### src/rtl/pipeline_hazard_ctrl.sv
// Hazard and stall controller for the 5-stage scalar/vector pipeline.
// It produces the stage-register enables, the IF/ID flush and the ID/EX bubble.
// It produces the operand forwarding selects for both sources.
// It runs the req/ack sequencer that freezes the pipeline while a 128-bit
// memory access is outstanding.
// It keeps a sticky timeout flag and a saturating stall counter.
module pipeline_hazard_ctrl #(
  parameter int TIMEOUT = 64,
  parameter int CNT_W   = 32
) (
  input  logic             clk,
  input  logic             rst,
  input  logic [3:0]       id_rs1,
  input  logic [3:0]       id_rs2,
  input  logic             id_rs1_vf,
  input  logic             id_rs2_vf,
  input  logic             id_rs1_use,
  input  logic             id_rs2_use,
  input  logic [3:0]       ex_dest,
  input  logic             ex_vf,
  input  logic             ex_wreg,
  input  logic             ex_rmem,
  input  logic             ex_br_taken,
  input  logic [3:0]       mem_dest,
  input  logic             mem_vf,
  input  logic             mem_wreg,
  input  logic             mem_rmem,
  input  logic             mem_wmem,
  input  logic [3:0]       wb_dest,
  input  logic             wb_vf,
  input  logic             wb_wreg,
  input  logic             mem_ack,
  output logic             mem_req,
  output logic             pc_en,
  output logic             ifid_en,
  output logic             idex_en,
  output logic             exmem_en,
  output logic             memwb_en,
  output logic             ifid_flush,
  output logic             idex_bubble,
  output logic [1:0]       fwd_a,
  output logic [1:0]       fwd_b,
  output logic             mem_err,
  output logic [CNT_W-1:0] stall_cycles
);

  typedef enum logic [1:0] {
    M_IDLE = 2'd0,
    M_WAIT = 2'd1,
    M_DONE = 2'd2
  } mstate_e;

  localparam logic [15:0]      WAIT_LAST = 16'(TIMEOUT - 1);
  localparam logic [CNT_W-1:0] CNT_MAX   = {CNT_W{1'b1}};

  mstate_e          state_q, state_d;
  logic [15:0]      wait_cnt_q, wait_cnt_d;
  logic             mem_err_q, mem_err_d;
  logic [CNT_W-1:0] stall_q, stall_d;

  logic freeze_s;
  logic load_use_s;
  logic mem_op_s;

  // Producer in stage X writes the register that source S reads.
  // Scalar R0 is hard-wired zero, so it is never forwarded or stalled on.
  // Vector V0 is a real register and does match.
  function automatic logic src_match(input logic [3:0] s, input logic s_vf, input logic s_use,
                                     input logic [3:0] x_dest, input logic x_vf,
                                     input logic x_wreg);
    return s_use & x_wreg & (x_dest == s) & (x_vf == s_vf) & ~(~s_vf & (s == 4'd0));
  endfunction

  assign mem_op_s   = mem_rmem | mem_wmem;
  assign freeze_s   = (state_q == M_WAIT) | ((state_q == M_IDLE) & mem_op_s);
  assign load_use_s = ex_rmem &
                      (src_match(id_rs1, id_rs1_vf, id_rs1_use, ex_dest, ex_vf, ex_wreg) |
                       src_match(id_rs2, id_rs2_vf, id_rs2_use, ex_dest, ex_vf, ex_wreg));
  assign mem_req      = (state_q == M_WAIT);
  assign mem_err      = mem_err_q;
  assign stall_cycles = stall_q;

  // Memory sequencer next state, wait counter and sticky timeout flag.
  always_comb begin
    state_d    = state_q;
    wait_cnt_d = wait_cnt_q;
    mem_err_d  = mem_err_q;
    case (state_q)
      M_IDLE: begin
        if (mem_op_s) begin
          state_d = M_WAIT;
        end else begin
          state_d = M_IDLE;
        end
      end
      M_WAIT: begin
        if (mem_ack) begin
          state_d    = M_DONE;
          wait_cnt_d = 16'd0;
        end else if (wait_cnt_q == WAIT_LAST) begin
          // Abort: the instruction retires with an undefined result.
          mem_err_d  = 1'b1;
          state_d    = M_DONE;
          wait_cnt_d = 16'd0;
        end else begin
          wait_cnt_d = wait_cnt_q + 16'd1;
        end
      end
      M_DONE: begin
        state_d = M_IDLE;
      end
      default: begin
        state_d    = M_IDLE;
        wait_cnt_d = 16'd0;
      end
    endcase
  end

  // The stall counter counts freeze cycles and load-use stalls, and saturates.
  // A load-use stall hidden by a taken branch is not counted.
  always_comb begin
    if ((freeze_s | (load_use_s & ~ex_br_taken)) && (stall_q != CNT_MAX)) begin
      stall_d = stall_q + CNT_W'(1);
    end else begin
      stall_d = stall_q;
    end
  end

  // State and counter registers with asynchronous reset.
  always_ff @(posedge clk or posedge rst) begin
    if (rst) begin
      state_q    <= M_IDLE;
      wait_cnt_q <= 16'd0;
      mem_err_q  <= 1'b0;
      stall_q    <= '0;
    end else begin
      state_q    <= state_d;
      wait_cnt_q <= wait_cnt_d;
      mem_err_q  <= mem_err_d;
      stall_q    <= stall_d;
    end
  end

  // Stage control: freeze overrides branch, and branch overrides load-use.
  always_comb begin
    pc_en       = 1'b1;
    ifid_en     = 1'b1;
    idex_en     = 1'b1;
    exmem_en    = 1'b1;
    memwb_en    = 1'b1;
    ifid_flush  = 1'b0;
    idex_bubble = 1'b0;
    if (rst) begin
      pc_en = 1'b1;
    end else if (freeze_s) begin
      pc_en    = 1'b0;
      ifid_en  = 1'b0;
      idex_en  = 1'b0;
      exmem_en = 1'b0;
      memwb_en = 1'b0;
    end else if (ex_br_taken) begin
      ifid_flush  = 1'b1;
      idex_bubble = 1'b1;
    end else if (load_use_s) begin
      pc_en       = 1'b0;
      ifid_en     = 1'b0;
      idex_bubble = 1'b1;
    end else begin
      idex_bubble = 1'b0;
    end
  end

  // Forwarding selects: EX/MEM ALU result has priority over the MEM/WB result.
  // A load in MEM has no result yet, so it cannot be forwarded from EX/MEM.
  always_comb begin
    fwd_a = 2'b00;
    fwd_b = 2'b00;
    if (rst) begin
      fwd_a = 2'b00;
    end else begin
      if (src_match(id_rs1, id_rs1_vf, id_rs1_use, mem_dest, mem_vf, mem_wreg) && !mem_rmem) begin
        fwd_a = 2'b01;
      end else if (src_match(id_rs1, id_rs1_vf, id_rs1_use, wb_dest, wb_vf, wb_wreg)) begin
        fwd_a = 2'b10;
      end else begin
        fwd_a = 2'b00;
      end
      if (src_match(id_rs2, id_rs2_vf, id_rs2_use, mem_dest, mem_vf, mem_wreg) && !mem_rmem) begin
        fwd_b = 2'b01;
      end else if (src_match(id_rs2, id_rs2_vf, id_rs2_use, wb_dest, wb_vf, wb_wreg)) begin
        fwd_b = 2'b10;
      end else begin
        fwd_b = 2'b00;
      end
    end
  end

endmodule

### config.mk
export PLATFORM = ihp-sg13g2
export DESIGN_NAME = pipeline_hazard_ctrl
export DESIGN_NICKNAME = d
export VERILOG_FILES = /design/src/rtl/pipeline_hazard_ctrl.sv
export SDC_FILE = /design/constraint.sdc
export NUM_CORES = 1
export LEC_CHECK = 0
export ABC_AREA = 0
export BUFFER_PORTS_ARGS = -buffer_cell sg13g2_buf_2
export CAP_MARGIN = 25
export CELL_PAD_IN_SITES_DETAIL_PLACEMENT = 1
export CELL_PAD_IN_SITES_GLOBAL_PLACEMENT = 1
export CORE_MARGIN = 25
export CORE_UTILIZATION = 39
export DETAILED_ROUTE_END_ITERATION = 7
export PLACE_DENSITY = 0.87
export SYNTH_ARGS = -nofsm -noshare
export SYNTH_HDL_FRONTEND = slang
export SYNTH_SLANG_ARGS = --single-unit
### constraint.sdc
create_clock -name clk -period 1.3 [get_ports clk]
set_clock_uncertainty 0.2 [all_clocks]
set_input_delay 0.065 -clock clk [delete_from_list [all_inputs] [get_ports clk]]
set_output_delay 0.065 -clock clk [all_outputs]
set_load 0.02 [all_outputs]
# After elaboration in Yosys (flattened, before gate mapping)
# Index checks and enable logic that the tools add are counted.
# word_totals
ff_bits	51
in_bits	37
elab_cells	97
# op_classes
addsub	2
eq_ne	17
n_mux	26
n_bitwise	39
reduce_logical	9
# op_table
operator	count
$add 32x1->32 const B	1
$mux 16	2
$ne 32x32->1 const B	1
$pmux 16 s2	1
$and 1x1->1	29
$eq 4x4->1	6
$add 16x1->16 const B	1
$eq 16x6->1 const B	1
$mux 2	8
$mux 1	14
$logic_not 4->1	2
$eq 1x1->1	6
$not 1->1	6
$or 1x1->1	4
$pmux 2 s2	1
$logic_and 1x1->1	3
$ne 3x2->1 const B	1
$reduce_and 3->1	1
$eq 2x1->1 const B	1
$eq 2x2->1 const B	1
$logic_not 2->1	1
$reduce_or 2->1	1
$logic_not 1->1	1

# Depth between registers and ports, before layout
# Gate-level depths: netlist (run 1).
# logic_depth
depth_word	10
mapped_depth	9
mapped_depth_nobuf	6

# Worst setup path after synthesis (run 1)
# No wires, ideal clock.
# synth_timing
path_kind	input to output
start	input rst
end	output idex_en
t_arrival_ps	1457
setup_slack_ps	-422
stages	3
n_path_buf	1
path_cell_list	inv_1 > nand2_1 > buf_1
# synth_between
elab_chain_len	1
# synth_rtl
element	line	text
start, declared	12	input logic rst,
$mux 1	--	
end, declared	36	output logic idex_en,
# Every way passes these cells.

# Worst setup path after layout (run 1)
# layout_timing
start	register stall_q[10], in the netlist stall_cycles[10]
end	register stall_q[13], in the netlist stall_cycles[13]
# layout_between
elab_chain_len	2
word_cells_on_any_way	3
cone_classes	add/sub (1); eq/ne (1); reduce/logical (1)
# layout_rtl
element	line	text
start, declared	59	logic [CNT_W-1:0] stall_q, stall_d;
start signal, assigned	140	stall_q <= stall_d;
parallel branches: the longest is 2 deep, another holds $add 32x1->32	--	
# Several ways; the timed one is not identified.
# A chain may end at the register's enable or synchronous reset.

==> flow_metrics.tcl, run 1 <==
set metrics [dict create \
    status "finished, violations left" \
    failed_checks "negative setup slack" \
    cts-root-buf "buf_4" \
    hold_viol 0 \
    p_clk_share_pct 13.9 \
    grt_pass1_wl_um 23500 \
    timing.fmax_ghz 0.645 \
    syn_area_mm2 0.00535 \
    core-area_mm2 0.0132 \
    synth_fp_nets 356 \
    wl_per_cell_um 30.6 \
    synth_comb_area_leader "simple AND/OR/NAND/NOR gates" \
    peakVddDrop_mv 6.98 \
    route.metal4.wl_um 854 \
    final_common_cell "buf_1" \
    wirelength_um 16500 \
    top_level_ports 82 \
    seqPwrFrac_pct 52.5 \
    nFillCells 933 \
    layout_common_cells "buf_1 (104), buf_2 (91), xnor2_1 (45), dfrbpq_1 (36)" \
    synth_xor_area_share_pct 16.5 \
    tns_ps -6620 \
    drtIter0Drc 183 \
    dpl_worst_slack_ps -256 \
    antenna_found_initial 0 \
    setup_slack_ps -250 \
    synth.distinct_cells 25 \
    ys.flop_type "dfrbpq_1" \
    dieArea_mm2 0.0279 \
    drc 0 \
    numPortBuffers 81 \
    dp_hpwl_um 12000 \
    synth_seq_area_share_pct 46.7 \
    globalplace.congestion 0.591 \
    end_kind "flip-flop" \
    clk_pin_slew_ps 50 \
    cts.sinks 51 \
    cts_made_buffers 9 \
    fp.dieW_um 167 \
    synth_compound_gate_area_share_pct 6.91 \
    drv_fanout 0 \
    synth_mux_area_share_pct 0.678 \
    start_util_pct 40.5 \
    cp.required_ps 1210 \
    syn_to_final_growth_pct 43.8 \
    cp_max_fo 8 \
    num_rows 30 \
    tritoncts "done" \
    viasPerCell 5.99 \
    relSlewSlack_pct 89.5 \
    synth_simple_gate_area_share_pct 25.4 \
    ant_nets 0 \
    tightest_slew_ps 263 \
    rsz0062_at_grt "true" \
    die_h_um 167 \
    startpoint_type "flip-flop" \
    clock_latency_ps 230 \
    syn_inst 319 \
    yosysWarningCount 1 \
    vias 3234 \
    leakagePower_nw 330 \
    drive_gt1_share_pct 31.3 \
    nWellTaps 0 \
    hold_path.class "reg -> reg" \
    clockBufferDepth 2 \
    synth_area_per_cell_um2 16.8 \
    worst-setup-path-type "reg -> reg" \
    metal2_length_um 8750 \
    nNetsFinal 572 \
    period_minus_slack_ps 1550 \
    dr.pass1.iters 4 \
    switching_share_pct 26.4 \
    grt_pass1_vias 3294 \
    wl_metal3_um 6940 \
    arrival_ps 1460 \
    power_density_mw_per_mm2 595 \
    grtUsageTotal_pct 7.42 \
    combPwrFrac_pct 33.6 \
    drv_cap 0 \
    switchingPower_w 0.00121 \
    cts.htree.levels 3 \
    drv_slew 0 \
    timing.final.crit_share_pct 119 \
    synth-seq-cells 51 \
    grt_max_degree 9 \
    antenna_cells 0 \
    final_util_pct 58.2 \
    p_int_w 0.00337 \
    grt-ovfl-total 0 \
    setup_violations 47 \
]
## cell type report
type / instances / area (µm²) / area share (%)
Inverter: 9 / 54.4 / 0.707
Sequential cell: 51 / 2530 / 32.8
Clock buffer: 11 / 145 / 1.89
Timing Repair Buffer: 219 / 2140 / 27.8
Clock inverter: 5 / 27.2 / 0.354
Multi-Input combinational cell: 245 / 2810 / 36.5
## per-layer routing
layer / up-vias / track usage [%] / share of wire, %
Metal1: 1592 / - / -
Metal2: 1547 / 19.3 / 53
Metal3: 95 / 11.1 / 42
Metal4: 0 / 0.270 / 5.2
Metal5: - / 0 / 0
## logic make-up after synthesis
kind of cell,after synthesis
mux,2
flops,51
compound gates,37
simple gates,145
xor+xnor,61
buf+inv,23
## registers in the layout (all words and copies together) (netlist names)
signal / flops
mem_err: 1
stall_cycles: 32
wait_cnt_q: 16
state_q: 2
## what timing repair did
| action | CTS | global route |
|---|---|---|
| hold endpoints to repair | 10 | 0 |
| gates resized for setup | 27 | 43 |
| pin swaps | 27 | 35 |
| cloned | 0 | 0 |
| endpoints found under the setup margin | 54 | 60 |
| hold buffers | 4 | 0 |
| setup buffers | 12 | 17 |
## critical path, stage by stage (launching register included)
cell,delay (ps)
dfrbpq_2,200
and4_1,110
and4_2,110
and2_1,90
a221oi_1,200
buf_8,160
buf_16,80
nand4_1,130
xnor2_1,140
## final timing paths
path                             startpoint                to  slack (ps)  cells after the start
hold reg to reg                     mem_err           mem_err          90                      1
max in group asynchronous               rst   stall_cycles[6]         200                      5
setup reg to reg           stall_cycles[10]  stall_cycles[13]        -250                      8
hold / removal                      mem_err           mem_err          90                      1
setup / recovery           stall_cycles[10]  stall_cycles[13]        -250                      8
min in group asynchronous               rst     wait_cnt_q[3]         290                      3
## metrics by stage
step	total power, W	instances	area, µm²	hold slack [ps]
floorplan	0.00312	319	5410	-9.66
global placement	0.00356	493	6850	70.8
detailed placement	0.00364	493	6850	76.5
CTS	0.00442	524	7350	92.1
global route	0.00480	540	7700	110
finish	0.00458	540	7700	88.7
## cell usage after synthesis (4+ instances only)
master	instances	area, µm²
nor2_1	11	79.8
and4_1	8	116
nand2_1	32	232
xor2_1	16	232
a21o_1	4	50.8
nand2b_1	4	36.3
nand3_1	25	227
inv_1	9	49.0
nand4_1	15	163
buf_1	8	58.1
o21ai_1	25	227
and2_1	18	163
and3_1	10	127
nor4_1	8	87.1
xnor2_1	45	653
nor3_1	8	72.6
dfrbpq_1	51	2500
## power by group through the flow
stage,clock network [W],registers [W],logic [W]
floorplan,0,0.00252,0.000593
global placement,0,0.00242,0.00114
detailed placement,0,0.00243,0.00121
CTS,0.000657,0.00240,0.00136
global route,0.000720,0.00241,0.00167
finish,0.000638,0.00241,0.00154
(Power assumes the default switching activity.)
==> inputs of run 2 (changes only) <==
--- a/config.mk
+++ b/config.mk
@@ -15,4 +15,5 @@
 export DETAILED_ROUTE_END_ITERATION = 7
 export PLACE_DENSITY = 0.87
+export SKIP_LAST_GASP = 1
 export SYNTH_ARGS = -nofsm -noshare
 export SYNTH_HDL_FRONTEND = slang
==> constraint.sdc (replaced) <==
create_clock -name clk -period 1.3 [get_ports clk]
set_clock_uncertainty 0.2 [all_clocks]
set_input_delay 0.26 -clock clk [delete_from_list [all_inputs] [get_ports clk]]
set_output_delay 0.26 -clock clk [all_outputs]
set_load 0.02 [all_outputs]
==> run 2 against run 1 <==
Net effect:
- critical path depth up 2
- highest routed layer is now Metal5
- cell area increased by 9.9%
- combinational power up 12%
- largest power group unchanged
- the flow still finishes with violations (negative setup slack)
==> flow_metrics.tcl, run 2 (synthesis results as in run 1) <==
set metrics [dict create \
    status "finished, violations left" \
    failed_checks "negative setup slack" \
    dpl_worst_slack_ps -450 \
    grt-ovfl-total 0 \
    globalplace.congestion 0.583 \
    viasPerCell 6.25 \
    drive_gt1_share_pct 33.0 \
    antenna_found_initial 0 \
    end_kind "primary output" \
    syn_to_final_growth_pct 57.9 \
    wl_per_cell_um 34.4 \
    clock_latency_ps 240 \
    numPortBuffers 81 \
    slowest_delay_ps 170 \
    relSlewSlack_pct 90.3 \
    wirelength_um 19400 \
    worst-setup-path-type "in -> out" \
    metal2_length_um 11100 \
    hold_path.class "in -> reg" \
    grt_pass1_vias 3286 \
    route.metal4.wl_um 1100 \
    arrival_ps 1290 \
    antenna_cells 0 \
    dr.max_layer_used "Metal5" \
    power_density_mw_per_mm2 568 \
    final_common_cell "buf_1" \
    cts-root-buf "buf_4" \
    drv_slew 0 \
    power_w 0.00481 \
    leakagePower_nw 308 \
    drtIter0Drc 193 \
    nNetsFinal 596 \
    timing.final.crit_share_pct 135 \
    peakVddDrop_mv 8.83 \
    hold_buffers 0 \
    vias 3524 \
    die_h_um 167 \
    clockBufferDepth 2 \
    cp.required_ps 840 \
    dp_hpwl_um 12100 \
    nWellTaps 0 \
    top_level_ports 82 \
    tritoncts "done" \
    drv_fanout 0 \
    cp_cell_sequence "buf_8, or2_1, a221oi_1, a22oi_1, buf_2, buf_4, nor2_2, nor2_2, nor3_2, buf_8" \
    setup_slack_ps -451 \
    cts_made_buffers 9 \
    tightest_slew_ps 244 \
    drv_cap 0 \
    fp.dieW_um 167 \
    start_util_pct 40.5 \
    grt_max_degree 9 \
    dieArea_mm2 0.0279 \
    ant_nets 0 \
    largest_register_ff_count 32 \
    wl_metal3_um 7160 \
    grtUsageTotal_pct 7.75 \
    timing.fmax_ghz 0.571 \
    cp_slowest_cell "a221oi_1" \
    dr.pass1.iters 4 \
    cts.sinks 51 \
    grt_pass1_wl_um 24500 \
    setup_violations 56 \
    num_rows 30 \
    cp_max_fo 4 \
    clk_pin_slew_ps 60 \
    hold_viol 0 \
    drc 0 \
    layout_common_cells "buf_1 (120), buf_2 (78), xnor2_1 (45), dfrbpq_1 (37), buf_8 (28)" \
    rsz0062_at_grt "true" \
    period_minus_slack_ps 1750 \
    cts.htree.levels 3 \
    core-area_mm2 0.0132 \
    startpoint_type "input pin" \
]
run 2: changes by cell type in the layout (fill, tap and decap cells not counted), sizes merged:
cell         change
buf             +28
dlygate4sd3      -4
run 2: layout make-up:
cell class | count | area (µm²)
repair buffers | 243 | 2870
multi-input cells | 245 | 2820
inverters | 9 | 68.9
fillers | 858 | 4770
clock buffers | 11 | 145
flip-flops and latches | 51 | 2520
clock inverters | 5 | 27.2
run 2: path summary, 6_finish.rpt:
path,from,to,slack [ps],cells after the start
max,id_rs2_vf,idex_bubble,-450,10
min,mem_wmem,state_q[0],90,4
max reg2reg,stall_cycles[2],stall_cycles[28],-330,8
min reg2reg,mem_err,mem_err,100,1
min in group asynchronous,rst,stall_cycles[19],200,3
max in group asynchronous,rst,stall_cycles[17],280,4
run 2: metal layers:
layer   track usage (%)  vias up
Metal1                -     1643
Metal2             21.6     1758
Metal3             10.5      121
Metal4            0.254        2
Metal5                0        -
run 2: worst max-delay path, delay by kind of cell:
kind | cells | cell delay (ps)
AO/OA/AOI/OAI | 2 | 330
AND/OR/NAND/NOR | 4 | 320
buffers and inverters | 4 | 380
run 2: timing repair:
action,CTS,global route
gates cloned,0,0
endpoints found under the setup margin,59,61
pin swaps,46,47
setup buffers,22,35
resized for setup,76,53
run 2: power breakdown:
part | internal [W] | switching [W] | total (W)
combinational | 0.000879 | 0.000842 | 0.00172
sequential | 0.00236 | 0.0000523 | 0.00241
clock | 0.000285 | 0.000389 | 0.000674
total | 0.00352 | 0.00128 | 0.00481
run 2: stage by stage:
stage	utilization (%)	hold slack [ps]	TNS, ps	instance area, µm²	instances
after global routing	63.9	74.6	-17200	8460	564
after detailed placement	52.5	79.5	-15110	6940	509
final	63.9	92.0	-13460	8460	564
after global placement	52.5	75.2	-12910	6940	509
after CTS	60.0	87.0	-8200	7940	542
after floorplan	-	68.0	-6160	5440	319
==> inputs of run 3 (changes only) <==
PLACE_DENSITY = not set   (was 0.87)
PLACE_DENSITY_LB_ADDON = 0.05   (was not set)
==> run 3 against run 2 <==
Net effect:
- the flow still finishes with violations (negative setup slack)
- fmax up 7.7%
- cell count fell by 1.4%
- flip-flop and latch count unchanged
- largest cell class is now multi-input gates
- highest routed layer is now Metal4
==> flow_metrics.tcl, run 3 (synthesis results as in run 1) <==
set metrics [dict create \
    start_util_pct 40.5 \
    r2r_end "stall_cycles[18]" \
    setup_violations 49 \
    r2r_setup_slack_ps -230 \
    rr_worst_depth 10 \
    syn_to_final_growth_pct 53.6 \
    num_rows 30 \
    final_common_cell "buf_1" \
    period_minus_slack_ps 1630 \
    nNetsFinal 588 \
    numPortBuffers 81 \
    end_kind "primary output" \
    antenna_found_initial 0 \
    drv_cap 0 \
    power_density_mw_per_mm2 572 \
    cp_slowest_cell "nand4_1" \
    arrival_ps 1170 \
    tightest_slew_ps 239 \
    hold_viol 0 \
    final_util_pct 62.2 \
    critPathCapture "fwd_a[0]" \
    startpoint_type "input pin" \
    cts_made_buffers 9 \
    fp.dieW_um 167 \
    tritoncts "done" \
    dpl_worst_slack_ps -413 \
    largest_register_ff_count 32 \
    grtUsageTotal_pct 6.86 \
    slowest_delay_ps 210 \
    layout_common_cells "buf_1 (115), buf_2 (81), xnor2_1 (45), dfrbpq_1 (37)" \
    die_h_um 167 \
    cp_max_fo 4 \
    cp.required_ps 840 \
    top_level_ports 82 \
    rsz0062_at_grt "true" \
    dpl.cell_count 509 \
    core-area_mm2 0.0132 \
    status "finished, violations left" \
    relSlewSlack_pct 90.5 \
    drtIter0Drc 160 \
    dr.pass1.iters 4 \
    fin_cells 556 \
    globalplace.congestion 0.560 \
    crit_path_start "id_rs1[1]" \
    grt_max_degree 9 \
    hold_buffers 0 \
    setup_slack_ps -326 \
    drv_slew 0 \
    timing.final.crit_share_pct 125 \
    wirelength_um 15000 \
    cts.sinks 51 \
    viasPerCell 5.47 \
    cts.htree.levels 3 \
    nWellTaps 0 \
    cp_cell_sequence "buf_16, buf_2, xnor2_1, nand4_1, nor4_2, and2_1, buf_8" \
    clk_pin_slew_ps 60 \
    leakagePower_nw 316 \
    grt_pass1_wl_um 22100 \
    dieArea_mm2 0.0279 \
    wl_per_cell_um 27.0 \
    hold_path.class "in -> reg" \
    drv_fanout 0 \
    r2r-start "stall_cycles[1]" \
    cts-root-buf "buf_4" \
    drive_gt1_share_pct 31.5 \
    dp_hpwl_um 10900 \
    grt_pass1_vias 3264 \
    clockBufferDepth 2 \
    vias 3040 \
    clock_latency_ps 240 \
    antenna_cells 0 \
    worst-setup-path-type "in -> out" \
    ant_nets 0 \
    grt-ovfl-total 0 \
    timing.fmax_ghz 0.615 \
    peakVddDrop_mv 7.66 \
    failed_checks "negative setup slack" \
    drc 0 \
]
[run 3: cell count changes in the layout (fill, tap and decap cells not counted), sizes merged]
cell  delta
buf      -8
[run 3: area by class of cell]
type	instances	area (µm²)
fillers	898	5000
inverters	9	59.9
clock inverters	5	27.2
multi-input cells	245	2820
repair buffers	235	2650
flip-flops and latches	51	2520
clock buffers	11	145
[run 3: timing repair]
| action | CTS | global route |
|---|---|---|
| pin swaps | 39 | 39 |
| setup endpoints to repair | 59 | 60 |
| resized for setup | 58 | 40 |
| setup buffers | 20 | 16 |
[run 3: worst max-delay path: cells and delay by family]
kind,cells,cell delay [ps]
simple gates,3,570
xor+xnor,1,120
buf+inv,3,230
[run 3: where the power goes]
part	total, W	switching [W]	internal, W
sequential	0.00240	0.0000439	0.00236
clock	0.000660	0.000375	0.000285
combinational	0.00164	0.000764	0.000879
[run 3: routing by layer]
metal	vias up	global-route usage [%]	wire [µm]
Metal1	1620	-	-
Metal2	1387	17.4	8590
Metal3	33	10.7	6210
Metal4	0	0.159	227
Metal5	-	0	0
[run 3: per-stage QoR]
step | hold slack (ps) | setup TNS, ps | area (µm²) | total power (W)
finish | 32.9 | -11020 | 8230 | 0.00471
global route | 12.6 | -14310 | 8230 | 0.00493
CTS | 23.4 | -7380 | 7820 | 0.00445
detailed placement | 76.4 | -14030 | 6980 | 0.00357
global placement | 73.3 | -12900 | 6980 | 0.00354
floorplan | 68.0 | -6160 | 5440 | 0.00311
[run 3: worst min path at each step]
stage,cells after the start,startpoint,end
floorplan,1,wait_cnt_q[3],wait_cnt_q[3]
CTS,3,mem_wmem,state_q[0]
global route,3,mem_wmem,state_q[0]
finish,3,mem_wmem,state_q[0]
global placement,1,mem_err,mem_err
detailed placement,1,mem_err,mem_err
